$ cat src/rtl/hazard_pkg.sv
// Shared encodings for the RV32 hazard/forwarding unit: forward selects,
// writeback classes and the MDU hold FSM states.
package hazard_pkg;

  // Decode-stage forward select (nearest producer wins)
  localparam logic [1:0] FWD_NONE = 2'b00;
  localparam logic [1:0] FWD_E    = 2'b01;
  localparam logic [1:0] FWD_M    = 2'b10;
  localparam logic [1:0] FWD_W    = 2'b11;

  // Execute-stage forward select
  localparam logic [1:0] FWD_EX_M = 2'b01;
  localparam logic [1:0] FWD_EX_W = 2'b10;

  localparam logic [1:0] WB_LOAD  = 2'b01;

  typedef enum logic [1:0] {
    MDU_IDLE    = 2'b00,
    MDU_BUSY    = 2'b01,
    MDU_RELEASE = 2'b10
  } mdu_state_e;

endpackage

$ cat src/rtl/perf_sat_cnt.sv
// Saturating event counter with synchronous clear; clear beats increment.
module perf_sat_cnt #(
  parameter int PERF_W = 32
) (
  input  logic              clk,
  input  logic              rst_n,
  input  logic              inc,
  input  logic              clr,
  output logic [PERF_W-1:0] cnt
);

  always_ff @(posedge clk or negedge rst_n) begin
    if (!rst_n)                cnt <= '0;
    else if (clr)              cnt <= '0;
    else if (inc && cnt != '1) cnt <= cnt + 1'b1;
  end

endmodule

$ cat src/rtl/hazard_unit_sb.sv
// 5-stage RV32 hazard unit: forwarding, load-use/branch stalls,
// multi-cycle MDU hold, mispredict flush and stall/flush perf counters.
module hazard_unit_sb
  import hazard_pkg::*;
#(
  parameter int REG_W    = 5,
  parameter int LAT_W    = 6,
  parameter int PERF_W   = 32,
  parameter bit FWD_D_EN = 1'b1
) (
  input  logic              clk,
  input  logic              rst_n,
  input  logic [REG_W-1:0]  rs1_D,
  input  logic [REG_W-1:0]  rs2_D,
  input  logic [REG_W-1:0]  rs1_E,
  input  logic [REG_W-1:0]  rs2_E,
  input  logic [REG_W-1:0]  rd_E,
  input  logic [REG_W-1:0]  rd_M,
  input  logic [REG_W-1:0]  rd_W,
  input  logic              we_reg_E,
  input  logic              we_reg_M,
  input  logic              we_reg_W,
  input  logic [1:0]        wb_ctrl_E,
  input  logic [1:0]        wb_ctrl_M,
  input  logic              branch_D,
  input  logic              pred_taken_D,
  input  logic              PC_src_D,
  input  logic              mdu_issue_E,
  input  logic [LAT_W-1:0]  mdu_lat_E,
  input  logic              mdu_done,
  input  logic              perf_clr,
  output logic              stall_F,
  output logic              stall_D,
  output logic              stall_E,
  output logic              flush_D,
  output logic              flush_E,
  output logic              flush_M,
  output logic [1:0]        forward_A_D,
  output logic [1:0]        forward_B_D,
  output logic [1:0]        forward_A_E,
  output logic [1:0]        forward_B_E,
  output logic              mdu_busy,
  output logic [PERF_W-1:0] perf_stall_cnt,
  output logic [PERF_W-1:0] perf_flush_cnt
);

  // ---------------- forwarding ----------------
  logic a_d_e, a_d_m, a_d_w, b_d_e, b_d_m, b_d_w;
  logic a_e_m, a_e_w, b_e_m, b_e_w;

  assign a_d_e = (rs1_D != '0) && (rs1_D == rd_E) && we_reg_E;
  assign a_d_m = (rs1_D != '0) && (rs1_D == rd_M) && we_reg_M;
  assign a_d_w = (rs1_D != '0) && (rs1_D == rd_W) && we_reg_W;
  assign b_d_e = (rs2_D != '0) && (rs2_D == rd_E) && we_reg_E;
  assign b_d_m = (rs2_D != '0) && (rs2_D == rd_M) && we_reg_M;
  assign b_d_w = (rs2_D != '0) && (rs2_D == rd_W) && we_reg_W;
  assign a_e_m = (rs1_E != '0) && (rs1_E == rd_M) && we_reg_M;
  assign a_e_w = (rs1_E != '0) && (rs1_E == rd_W) && we_reg_W;
  assign b_e_m = (rs2_E != '0) && (rs2_E == rd_M) && we_reg_M;
  assign b_e_w = (rs2_E != '0) && (rs2_E == rd_W) && we_reg_W;

  logic [1:0] fa_d, fb_d, fa_e, fb_e;

  always_comb begin
    fa_d = FWD_NONE;
    fb_d = FWD_NONE;
    fa_e = FWD_NONE;
    fb_e = FWD_NONE;
    if (FWD_D_EN) begin
      if      (a_d_e) fa_d = FWD_E;
      else if (a_d_m) fa_d = FWD_M;
      else if (a_d_w) fa_d = FWD_W;
      if      (b_d_e) fb_d = FWD_E;
      else if (b_d_m) fb_d = FWD_M;
      else if (b_d_w) fb_d = FWD_W;
    end
    if      (a_e_m) fa_e = FWD_EX_M;
    else if (a_e_w) fa_e = FWD_EX_W;
    if      (b_e_m) fb_e = FWD_EX_M;
    else if (b_e_w) fb_e = FWD_EX_W;
  end

  // ---------------- stall detection ----------------
  logic ld_stall, br_stall;

  assign ld_stall = (wb_ctrl_E == WB_LOAD) && we_reg_E && (rd_E != '0) &&
                    ((rs1_D == rd_E) || (rs2_D == rd_E));
  assign br_stall = branch_D && (wb_ctrl_M == WB_LOAD) && (rd_M != '0) &&
                    ((rs1_D == rd_M) || (rs2_D == rd_M));

  // ---------------- MDU hold FSM ----------------
  mdu_state_e       state, state_nxt;
  logic [LAT_W-1:0] cnt, cnt_nxt;
  logic             mdu_hold;

  always_ff @(posedge clk or negedge rst_n) begin
    if (!rst_n) begin
      state <= MDU_IDLE;
      cnt   <= '0;
    end else begin
      state <= state_nxt;
      cnt   <= cnt_nxt;
    end
  end

  always_comb begin
    state_nxt = state;
    cnt_nxt   = cnt;
    mdu_hold  = 1'b0;
    case (state)
      MDU_IDLE: begin
        if (mdu_issue_E && (mdu_lat_E >= LAT_W'(2)) && !mdu_done) begin
          mdu_hold  = 1'b1;
          cnt_nxt   = mdu_lat_E - LAT_W'(2);
          state_nxt = (mdu_lat_E != LAT_W'(2)) ? MDU_BUSY : MDU_RELEASE;
        end
      end
      MDU_BUSY: begin
        mdu_hold = 1'b1;
        if (cnt == LAT_W'(1) || mdu_done) state_nxt = MDU_RELEASE;
        else                              cnt_nxt   = cnt - LAT_W'(1);
      end
      // The finished op is still sitting in E, so a held issue is not a new op
      MDU_RELEASE: state_nxt = MDU_IDLE;
      default:     state_nxt = MDU_IDLE;
    endcase
  end

  // ---------------- stall / flush priority ----------------
  logic s_f, s_d, s_e, f_d, f_e, f_m;

  always_comb begin
    s_f = 1'b0;
    s_d = 1'b0;
    s_e = 1'b0;
    f_d = 1'b0;
    f_e = 1'b0;
    f_m = 1'b0;
    if (mdu_hold) begin
      // D is frozen, so a branch there must not resolve yet
      s_f = 1'b1;
      s_d = 1'b1;
      s_e = 1'b1;
      f_m = 1'b1;
    end else if (ld_stall || br_stall) begin
      s_f = 1'b1;
      s_d = 1'b1;
      f_e = 1'b1;
    end else begin
      f_d = branch_D && (pred_taken_D != PC_src_D);
    end
  end

  // Everything reads as zero while reset is held
  assign stall_F     = rst_n & s_f;
  assign stall_D     = rst_n & s_d;
  assign stall_E     = rst_n & s_e;
  assign flush_D     = rst_n & f_d;
  assign flush_E     = rst_n & f_e;
  assign flush_M     = rst_n & f_m;
  assign forward_A_D = rst_n ? fa_d : FWD_NONE;
  assign forward_B_D = rst_n ? fb_d : FWD_NONE;
  assign forward_A_E = rst_n ? fa_e : FWD_NONE;
  assign forward_B_E = rst_n ? fb_e : FWD_NONE;
  assign mdu_busy    = rst_n & (state != MDU_IDLE);

  // ---------------- perf counters ----------------
  perf_sat_cnt #(.PERF_W(PERF_W)) u_stall_cnt (
    .clk   (clk),
    .rst_n (rst_n),
    .inc   (stall_F),
    .clr   (perf_clr),
    .cnt   (perf_stall_cnt)
  );

  perf_sat_cnt #(.PERF_W(PERF_W)) u_flush_cnt (
    .clk   (clk),
    .rst_n (rst_n),
    .inc   (flush_D),
    .clr   (perf_clr),
    .cnt   (perf_flush_cnt)
  );

endmodule

$ cat config.mk
export PLATFORM = ihp-sg13g2
export DESIGN_NAME = hazard_unit_sb
export DESIGN_NICKNAME = d
export VERILOG_FILES = /design/src/rtl/hazard_pkg.sv /design/src/rtl/perf_sat_cnt.sv /design/src/rtl/hazard_unit_sb.sv
export SDC_FILE = /design/constraint.sdc
export NUM_CORES = 1
export LEC_CHECK = 0
export BUFFER_PORTS_ARGS = -buffer_cell sg13g2_buf_2
export CELL_PAD_IN_SITES_DETAIL_PLACEMENT = 2
export CELL_PAD_IN_SITES_GLOBAL_PLACEMENT = 2
export CORE_MARGIN = 18
export CORE_UTILIZATION = 35
export DETAILED_ROUTE_END_ITERATION = 8
export PLACE_DENSITY_LB_ADDON = 0.1
export SLEW_MARGIN = 20
export SYNTH_ARGS = -nofsm -noshare
export SYNTH_HDL_FRONTEND = slang
export SYNTH_HIERARCHICAL = 1
export SYNTH_SLANG_ARGS = --single-unit
$ cat constraint.sdc
create_clock -name clk -period 2.3 [get_ports clk]
set_clock_uncertainty 0.05 [all_clocks]
set_input_delay 0.345 -clock clk [delete_from_list [all_inputs] [get_ports clk]]
set_output_delay 0.345 -clock clk [all_outputs]
set_load 0.1 [all_outputs]
==> run_results.csv, run 1 <==
group,metric,value,unit
yosys,ys_ff_latch,72,
power,ir_drop,4.91,mV
yosys,avgSynthCellArea,15.1,µm²
yosys,synth_seq_area_share,0.397,
sta,setup_ws,0.274,ns
yosys,syn_area,0.00889,mm²
cts,cts_setup_buffers,0,
power,p_int,3.04,mW
yosys,synth.distinct_cells,37,
cts,cts_tree,"built",
detailed_routing,num_vias,4804,
global_route,grt.total_usage,0.0866,
detailed_routing,wl_metal3,10000,µm
yosys,netlist_instances,589,
cts,cts_resized,0,
power,p_sw_frac,0.227,
cells_and_area,drive_above_1_share,0.226,
worst_setup_path,crit_path_top_delay_cell,"nor4_2",
yosys,yosys_warnings,5,
detailed_routing,routed_via_density,6.29,
die,die_w,195,µm
sta,tns,0,ns
detailed_routing,drc_errors,0,
cts,numCtsBuffers,17,
worst_setup_path,path_class,"in -> reg",
sta,tightest_slew,0.417,ns
global_route,grt_pass1_wl,38300,µm
placement,pre_cts_ws,-0.00805,ns
cts,clockRootBuffer,"buf_8",
cells_and_area,layout_commonest_cell,"buf_2",
detailed_routing,totalWireLength,24600,µm
detailed_routing,wl_metal2,14500,µm
cts,cts_sinks,72,
detailed_routing,drtIter0Drc,265,
yosys,ys.flop_type,"dfrbpq_1",
run_status,violations,"fanout limit",
worst_setup_path,cp.required,2.43,ns
power,total_power,3.93,mW
cts,holdBufCountCts,0,
sta,fmax,494,MHz
yosys,synth_nets,645,
sta,min_period,2.03,ns
yosys,synth_top_area_share,0.397,
yosys,yosys-top-cells-area,"dfrbpq_1 40%, xnor2_1 7.0%, xor2_1 4.7%",
global_route,grt_pass1_vias,5257,
die,die_area,0.0382,mm²
worst_setup_path,cpPeakStageDelay,0.23,ns
sta,finalCritPeriodShare,0.881,
power,power_density,357,mW/mm²
power,leakage,887,nW
worst_setup_path,endpoint_kind,"register",
placement,gp_congestion,0.575,
sta,drv_fanout,1,
power,combPwrFrac,0.149,
cells_and_area,post-route-util,0.446,
die,core-area,0.0246,mm²
power,pwr-share-seq,0.470,
detailed_routing,firstDrtPassIters,4,
run_status,status,"finished with violations",
cells_and_area,layout_common_cells,"136 x buf_2, 72 x dfrbpq_1, 50 x nor2_1, 43 x xnor2_1",
detailed_routing,ant_nets,0,
cts,h-tree-depth,4,
cells_and_area,finalNetCount,814,
cts,clk_path_buf_depth,2,
sta,rsz0062_at_grt,"false",
worst_setup_path,path_max_fanout,7,
sta,hold_ws,0.263,ns
cells_and_area,n_antenna_cell,0,
sta,maxSlewHeadroom,0.834,
die,nWellTaps,0,
global_route,grt_overflow_total,0,
global_route,antenna_found_initial,0,
cells_and_area,fill_cells,1662,
global_route,grt_max_degree,17,
sta,drv_slew,0,
worst_setup_path,cp_cell_sequence,"buf_2 -> nor4_2 -> a21oi_2 -> a21oi_1 -> and4_1 -> and3_2 -> and4_1 -> nand4_1 -> buf_2 -> nor4_2 -> nand3_1 -> mux2_1",
die,core.rowCount,41,
cells_and_area,synthToLayoutAreaGrowth,23.7,%
run,maxCapViolations,0,
worst_setup_path,critPathArrivalTime,2.16,ns
worst_hold_path,min_path_type,"reg -> reg",
worst_setup_path,cp-start-kind,"primary input",
cts,insertion_delay,0.30,ns
die,die_h,195,µm
placement,port_buffers,134,
sta,finalHoldViolCount,0,
power,p_sw,0.890,mW
detailed_routing,wire_per_inst,32.2,µm
die,io_pins,135,
yosys,yosysTopAreaCell,"dfrbpq_1",
detailed_routing,wl_metal4,122,µm
placement,hpwl,19600,µm
power,p_clk_frac,0.381,
cts,clkTransAtPathRegs,0.03,ns
die,initial_core_util,0.361,
sta,setup_viol,0,
[critical path: cells and delay by family]
family                 cells  cell delay (ns)
AOI/OAI and AO/OA          2             0.20
buffers and inverters      2             0.23
and+or+nand+nor            7             1.21
muxes                      1             0.15
[layer usage]
metal / vias up / global-route usage / share of wire
Metal1: 2501 / - / -
Metal2: 2281 / 0.233 / 0.59
Metal5: - / 0 / 0
Metal3: 22 / 0.126 / 0.41
Metal4: 0 / 0 / 0.0050
[Yosys cell counts (7+ instances only)]
cell type / instances
inv_1: 33
and2_1: 23
nor2_1: 50
a22oi_1: 8
mux2_1: 8
a21oi_1: 41
nor4_1: 23
and4_1: 25
nand2_1: 25
nor3_1: 37
nand2b_1: 7
nand3_1: 34
o21ai_1: 25
buf_1: 14
dfrbpq_1: 72
xor2_1: 29
xnor2_1: 43
nor2b_1: 21
a21o_1: 8
nand4_1: 20
[path summary, 6_finish.rpt]
kind                       cells after the start  slack, ns                            start                         endpoint
hold / removal                                 2       0.26  u_stall_cnt/cnt[15]$_DFFE_PN0P_  u_stall_cnt/cnt[15]$_DFFE_PN0P_
setup reg to reg                              11       0.34             state[0]$_DFFE_PN0P_  u_flush_cnt/cnt[29]$_DFFE_PN0P_
max in group asynchronous                      6       0.80                            rst_n  u_flush_cnt/cnt[22]$_DFFE_PN0P_
hold reg to reg                                2       0.26  u_stall_cnt/cnt[15]$_DFFE_PN0P_  u_stall_cnt/cnt[15]$_DFFE_PN0P_
min in group asynchronous                      2       0.40                            rst_n             state[1]$_DFFE_PN0P_
setup / recovery                              12       0.27                     mdu_lat_E[4]  u_flush_cnt/cnt[29]$_DFFE_PN0P_
[layout make-up]
type | count | area (µm²) | share of cell area
Sequential cell | 72 | 3530 | 0.321
Inverter | 33 | 180 | 0.0163
Clock buffer | 17 | 749 | 0.0682
Clock inverter | 8 | 43.5 | 0.00396
Multi-Input combinational cell | 462 | 4990 | 0.454
Timing Repair Buffer | 172 | 1500 | 0.137
[power groups by stage]
stage | registers [mW] | logic (mW) | clock network, mW
after floorplan | 1.87 | 0.368 | 0
after global placement | 1.86 | 0.568 | 0
after detailed placement | 1.86 | 0.587 | 0
after CTS | 1.85 | 0.589 | 1.52
after global routing | 1.85 | 0.644 | 1.58
final | 1.85 | 0.585 | 1.50
[cells by family after synthesis]
logic type             synth area share
multiplexers                     0.0186
flip-flops                        0.397
AND/OR/NAND/NOR                   0.329
XOR/XNOR                          0.118
buffers and inverters            0.0443
AO/OA/AOI/OAI                    0.0935
[stage by stage]
step                cells  cell area [µm²]
detailed placement    739            10200
CTS                   764            11000
finish                764            11000
global route          764            11000
global placement      739            10200
floorplan             589             8910
[flip-flops by register name (all words and copies together) (netlist names)]
register and flops:
cnt 6, state 2, u_flush_cnt/cnt 32, u_stall_cnt/cnt 32
Power figures use the tool's default switching activity.
==> run 2: changes to the inputs <==
Settings changed: BUFFER_PORTS_ARGS -buffer_cell sg13g2_buf_2 to not set, CORE_UTILIZATION 35 to 40, DONT_BUFFER_PORTS set to 1.
==> run 2 against run 1 <==
Net effect: the run still ends with fanout limit unresolved; clock power is essentially flat; final cell count shrank 11%; design area decreased by 7.9%; critical path depth shrank 5; global-route usage increased by 0.38 points; power shrank 3.0%; die area down 10%; combinational power shrank 19%; hold slack got worse by 0.21 ns; utilization up 1.5 points; count of clock-buffer cells in the layout did not move; critical path type is now reg -> out; largest cell class unchanged.
==> run_results.csv, run 2 (synthesized netlist as in run 1, its figures left out) <==
group,metric,value,unit
run_status,status,"finished with violations",
run_status,violations,"fanout limit",
detailed_routing,wl_metal3,9260,µm
detailed_routing,wl_metal4,150,µm
sta,finalCritPeriodShare,0.891,
sta,tightest_slew,0.535,ns
worst_hold_path,min_path_type,"in -> reg",
die,core-area,0.0219,mm²
run,maxCapViolations,0,
power,power_density,376,mW/mm²
sta,drv_slew,0,
worst_hold_path,whs_path_depth,1,
worst_setup_path,r2r_start,"state[0]$_DFFE_PN0P_",
global_route,grt_pass1_vias,4892,
cells_and_area,layout_commonest_cell,"buf_1",
detailed_routing,wire_per_inst,33.6,µm
worst_setup_path,path_max_fanout,6,
cts,clk_path_buf_depth,2,
placement,gp_congestion,0.546,
cts,clkTransAtPathRegs,0.03,ns
global_route,grt_pass1_wl,35100,µm
sta,setup_ws,0.252,ns
placement,pre_cts_ws,0.0659,ns
cells_and_area,post-route-util,0.462,
cts,holdBufCountCts,0,
detailed_routing,firstDrtPassIters,4,
global_route,grt.total_usage,0.0904,
worst_setup_path,cp.required,1.90,ns
sta,setup_viol,0,
die,io_pins,135,
global_route,grt_overflow_total,0,
worst_setup_path,worstReg2RegEnd,"u_flush_cnt/cnt[19]$_DFFE_PN0P_",
cts,h-tree-depth,4,
sta,maxSlewHeadroom,0.787,
cts,clockRootBuffer,"buf_8",
power,total_power,3.81,mW
worst_setup_path,critPathArrivalTime,1.65,ns
die,die_h,185,µm
cts,insertion_delay,0.30,ns
detailed_routing,drtIter0Drc,198,
cts,cts_tree,"built",
placement,port_buffers,0,
sta,drv_fanout,1,
sta,min_period,2.05,ns
cells_and_area,synthToLayoutAreaGrowth,13.9,%
detailed_routing,totalWireLength,22800,µm
global_route,antenna_found_initial,0,
die,die_w,185,µm
cells_and_area,drive_above_1_share,0.0575,
die,core.rowCount,39,
detailed_routing,routed_via_density,6.72,
sta,finalHoldViolCount,0,
cells_and_area,reg_top3,"u_flush_cnt/cnt x32, u_stall_cnt/cnt x32, cnt x6",
worst_setup_path,path_class,"reg -> out",
cells_and_area,n_antenna_cell,0,
detailed_routing,ant_nets,0,
worst_hold_path,min_from,"perf_clr",
worst_setup_path,r2r_setup_slack,0.40,ns
sta,rsz0062_at_grt,"false",
worst_setup_path,r2r_cells,12,
cells_and_area,finalNetCount,728,
cells_and_area,layout_common_cells,"83 x buf_1, 72 x dfrbpq_1, 50 x nor2_1, 43 x xnor2_1",
die,nWellTaps,0,
detailed_routing,num_vias,4557,
die,die_area,0.0342,mm²
detailed_routing,drc_errors,0,
detailed_routing,wl_metal2,13400,µm
sta,fmax,488,MHz
placement,hpwl,17600,µm
cts,numCtsBuffers,17,
power,ir_drop,10.7,mV
sta,tns,0,ns
die,initial_core_util,0.405,
cts,cts_setup_buffers,0,
worst_setup_path,endpoint_kind,"output pin",
worst_hold_path,holdPathEnd,"u_flush_cnt/cnt[23]$_DFFE_PN0P_",
cts,cts_sinks,72,
cts,cts_resized,0,
power,leakage,765,nW
worst_setup_path,cp-start-kind,"register",
cells_and_area,fill_cells,1468,
global_route,grt_max_degree,87,
[run 2: cell type report]
| type | count | area (µm²) | area share |
|---|---|---|---|
| Multi-Input combinational cell | 462 | 4990 | 0.493 |
| Sequential cell | 72 | 3530 | 0.348 |
| Clock buffer | 17 | 749 | 0.0740 |
| Timing Repair Buffer | 86 | 635 | 0.0627 |
| Inverter | 33 | 180 | 0.0177 |
| Clock inverter | 8 | 43.5 | 0.00430 |
[run 2: power by group]
part	internal, mW	switching [mW]	total, mW
clock	1.05	0.447	1.50
sequential	1.79	0.0483	1.84
combinational	0.153	0.317	0.471
[run 2: worst max path at each step]
stage	from	endpoint	cells after the start
after floorplan	mdu_lat_E[4]	u_stall_cnt/cnt[29]$_DFFE_PN0P_	11
after global placement	mdu_lat_E[4]	u_flush_cnt/cnt[23]$_DFFE_PN0P_	12
after detailed placement	mdu_lat_E[4]	u_flush_cnt/cnt[19]$_DFFE_PN0P_	12
after CTS	state[0]$_DFFE_PN0P_	stall_F	7
after global routing	state[0]$_DFFE_PN0P_	stall_F	7
final	state[0]$_DFFE_PN0P_	stall_F	7
[run 2: layer usage]
| metal | vias to the layer above | GRT usage | part of all wire |
|---|---|---|---|
| Metal1 | 2335 | - | - |
| Metal2 | 2184 | 0.240 | 0.59 |
| Metal3 | 38 | 0.134 | 0.41 |
| Metal4 | 0 | 0 | 0.0066 |
| Metal5 | - | 0 | 0 |
[run 2: per-stage QoR]
| step | hold slack (ns) | cells | cell area [µm²] |
|---|---|---|---|
| after floorplan | 0.231 | 589 | 8910 |
| after global placement | 0.254 | 653 | 9330 |
| after detailed placement | 0.265 | 653 | 9330 |
| after CTS | 0.0390 | 678 | 10100 |
| after global routing | 0.0442 | 678 | 10100 |
| final | 0.0552 | 678 | 10100 |
[run 2: critical path, stage by stage, from the launching register on]
cell and delay [ns]:
dfrbpq_1 0.23, inv_1 0.08, nor2_1 0.11, a21o_1 0.12, nand2_2 0.07, nand3_1 0.06, buf_2 0.25, buf_1 0.44
==> run 3: changes to the inputs <==
Settings changed: RECOVER_POWER set to 100.
==> run 3 against run 2 <==
Net effect: the flow still finishes with violations (fanout limit); count of clock-buffer cells in the layout unchanged; sequential power about the same; clock power about the same; power decreased by 0.24%; global-route usage unchanged; utilization decreased by 0.38 points; critical path depth unchanged; non-clock buffer count unchanged; first-iteration DRC count decreased by 13%; via count increased by 0.55%; die area unchanged; critical path type unchanged; critical endpoint unchanged.
==> run_results.csv, run 3 (synthesized netlist as in run 1, its figures left out) <==
group,metric,value,unit
run_status,status,"finished with violations",
run_status,violations,"fanout limit",
worst_setup_path,cp-startpoint,"state[0]$_DFFE_PN0P_",
cts,numCtsBuffers,17,
cells_and_area,drive_above_1_share,0.0383,
cts,cts_sinks,72,
cts,insertion_delay,0.30,ns
power,p_clk_frac,0.394,
global_route,antenna_found_initial,0,
sta,rsz0062_at_grt,"false",
cells_and_area,synthToLayoutAreaGrowth,13.0,%
worst_setup_path,crit_family,"buffers and inverters",
cells_and_area,layout_commonest_cell,"buf_1",
detailed_routing,num_vias,4582,
cts,cts_setup_buffers,0,
detailed_routing,firstDrtPassIters,4,
die,nWellTaps,0,
sta,finalCritPeriodShare,0.903,
power,p_sw,0.807,mW
cts,cts_tree,"built",
worst_setup_path,cp.required,1.90,ns
die,core.rowCount,39,
sta,drv_slew,0,
worst_setup_path,cpPeakStageDelay,0.43,ns
global_route,grt_overflow_total,0,
power,p_sw_frac,0.212,
detailed_routing,wire_per_inst,33.6,µm
sta,finalHoldViolCount,0,
sta,fmax,482,MHz
worst_hold_path,min_path_type,"in -> reg",
worst_setup_path,r2r_cells,11,
placement,gp_congestion,0.546,
power,total_power,3.80,mW
worst_setup_path,crit_path_top_delay_cell,"buf_1",
detailed_routing,routed_via_density,6.76,
power,ir_drop,10.7,mV
detailed_routing,drtIter0Drc,173,
cells_and_area,layout_common_cells,"85 x buf_1, 72 x dfrbpq_1, 50 x nor2_1, 43 x xnor2_1, 42 x a21oi_1",
cells_and_area,multi_input_area,0.00492,mm²
die,initial_core_util,0.405,
detailed_routing,drc_errors,0,
worst_setup_path,path_class,"reg -> out",
worst_setup_path,critPathArrivalTime,1.68,ns
placement,port_buffers,0,
cells_and_area,n_antenna_cell,0,
worst_setup_path,cp_cell_sequence,"inv_1 -> nor2_1 -> a21o_1 -> nand2_1 -> nand3_1 -> buf_2 -> buf_1",
die,die_area,0.0342,mm²
worst_setup_path,path_buf_inv,3,
sta,tightest_slew,0.819,ns
cells_and_area,post-route-util,0.458,
detailed_routing,ant_nets,0,
cts,clk_path_buf_depth,2,
sta,setup_viol,0,
cells_and_area,ff_latch_area,0.00353,mm²
worst_setup_path,cp-start-kind,"register",
cells_and_area,fill_cells,1478,
detailed_routing,totalWireLength,22800,µm
power,power_density,379,mW/mm²
sta,maxSlewHeadroom,0.674,
power,combPwrFrac,0.122,
power,leakage,769,nW
worst_setup_path,r2r_setup_slack,0.27,ns
global_route,grt.total_usage,0.0904,
cells_and_area,reg_top3,"u_flush_cnt/cnt x32, u_stall_cnt/cnt x32, cnt x6",
cts,clkTransAtPathRegs,0.03,ns
worst_setup_path,endpoint_kind,"output pin",
run,maxCapViolations,0,
placement,hpwl,17600,µm
worst_setup_path,worstReg2RegEnd,"u_stall_cnt/cnt[24]$_DFFE_PN0P_",
global_route,grt_pass1_wl,35100,µm
global_route,grt_max_degree,87,
sta,drv_fanout,1,
cts,h-tree-depth,4,
cts,cts_resized,0,
worst_setup_path,r2r_start,"state[0]$_DFFE_PN0P_",
worst_setup_path,path_max_fanout,6,
die,core-area,0.0219,mm²
global_route,grt_pass1_vias,4892,
worst_setup_path,crit_cells,7,
die,die_w,185,µm
sta,min_period,2.08,ns
power,pwr-share-seq,0.484,
cts,holdBufCountCts,0,
cells_and_area,finalNetCount,728,
die,io_pins,135,
cts,clockRootBuffer,"buf_8",
worst_setup_path,crit_end,"stall_F",
die,die_h,185,µm
power,p_int,2.99,mW
==> run 3: cell types whose count changed in the layout (fill, tap and decap cells not counted), moves of 2 or more <==
cell / delta
buf_1: +2
nor3_2: -4
nor4_2: -3
nor4_1: +3
nor3_1: +4
==> run 3: metrics by stage <==
step                hold WS, ns  setup TNS, ns  worst slack, ns  std cells  instance area, µm²
floorplan                 0.231          -1.03           -0.116        589                8910
global placement          0.254              0            0.152        653                9330
detailed placement        0.265              0           0.0659        653                9330
CTS                      0.0390              0            0.221        678               10100
global route             0.0442              0           0.0991        678               10000
finish                   0.0552              0            0.223        678               10000
==> run 3: power groups by stage <==
stage | Clock (mW) | Sequential (mW) | Combinational [mW]
after global placement | 0 | 1.86 | 0.456
final | 1.50 | 1.84 | 0.465
after floorplan | 0 | 1.87 | 0.368
after global routing | 1.59 | 1.85 | 0.509
after CTS | 1.53 | 1.84 | 0.472
after detailed placement | 0 | 1.86 | 0.471
==> run 3: worst register-to-register path, stage delays in order (launching register included) <==
cell and delay [ns]:
dfrbpq_1 0.23, inv_1 0.08, nor2_1 0.11, a21o_1 0.12
nand2_1 0.10, nand3_1 0.08, and4_1 0.17, nand4_1 0.12
buf_1 0.13, nor3_1 0.33, and4_1 0.25, mux2_1 0.16
==> run 3: per-layer routing <==
metal | global-route usage | vias to the layer above | wire, µm
Metal1 | - | 2334 | -
Metal2 | 0.240 | 2213 | 13300
Metal3 | 0.134 | 35 | 9300
Metal4 | 0 | 0 | 111
Metal5 | 0 | - | 0
==> run 3: how the worst min path moves through the flow <==
stage / from / to / depth (start not counted)
floorplan: state[1]$_DFFE_PN0P_ / state[0]$_DFFE_PN0P_ / 1
global placement: cnt[5]$_DFFE_PN0P_ / cnt[5]$_DFFE_PN0P_ / 2
detailed placement: cnt[5]$_DFFE_PN0P_ / cnt[5]$_DFFE_PN0P_ / 2
CTS: perf_clr / u_flush_cnt/cnt[17]$_DFFE_PN0P_ / 1
global route: perf_clr / u_flush_cnt/cnt[23]$_DFFE_PN0P_ / 1
finish: perf_clr / u_flush_cnt/cnt[23]$_DFFE_PN0P_ / 1
==> run 3: layout make-up <==
cell class | count | area share
Timing Repair Buffer | 86 | 0.0623
Clock inverter | 8 | 0.00434
Sequential cell | 72 | 0.351
Clock buffer | 17 | 0.0746
Inverter | 33 | 0.0179
Multi-Input combinational cell | 462 | 0.490
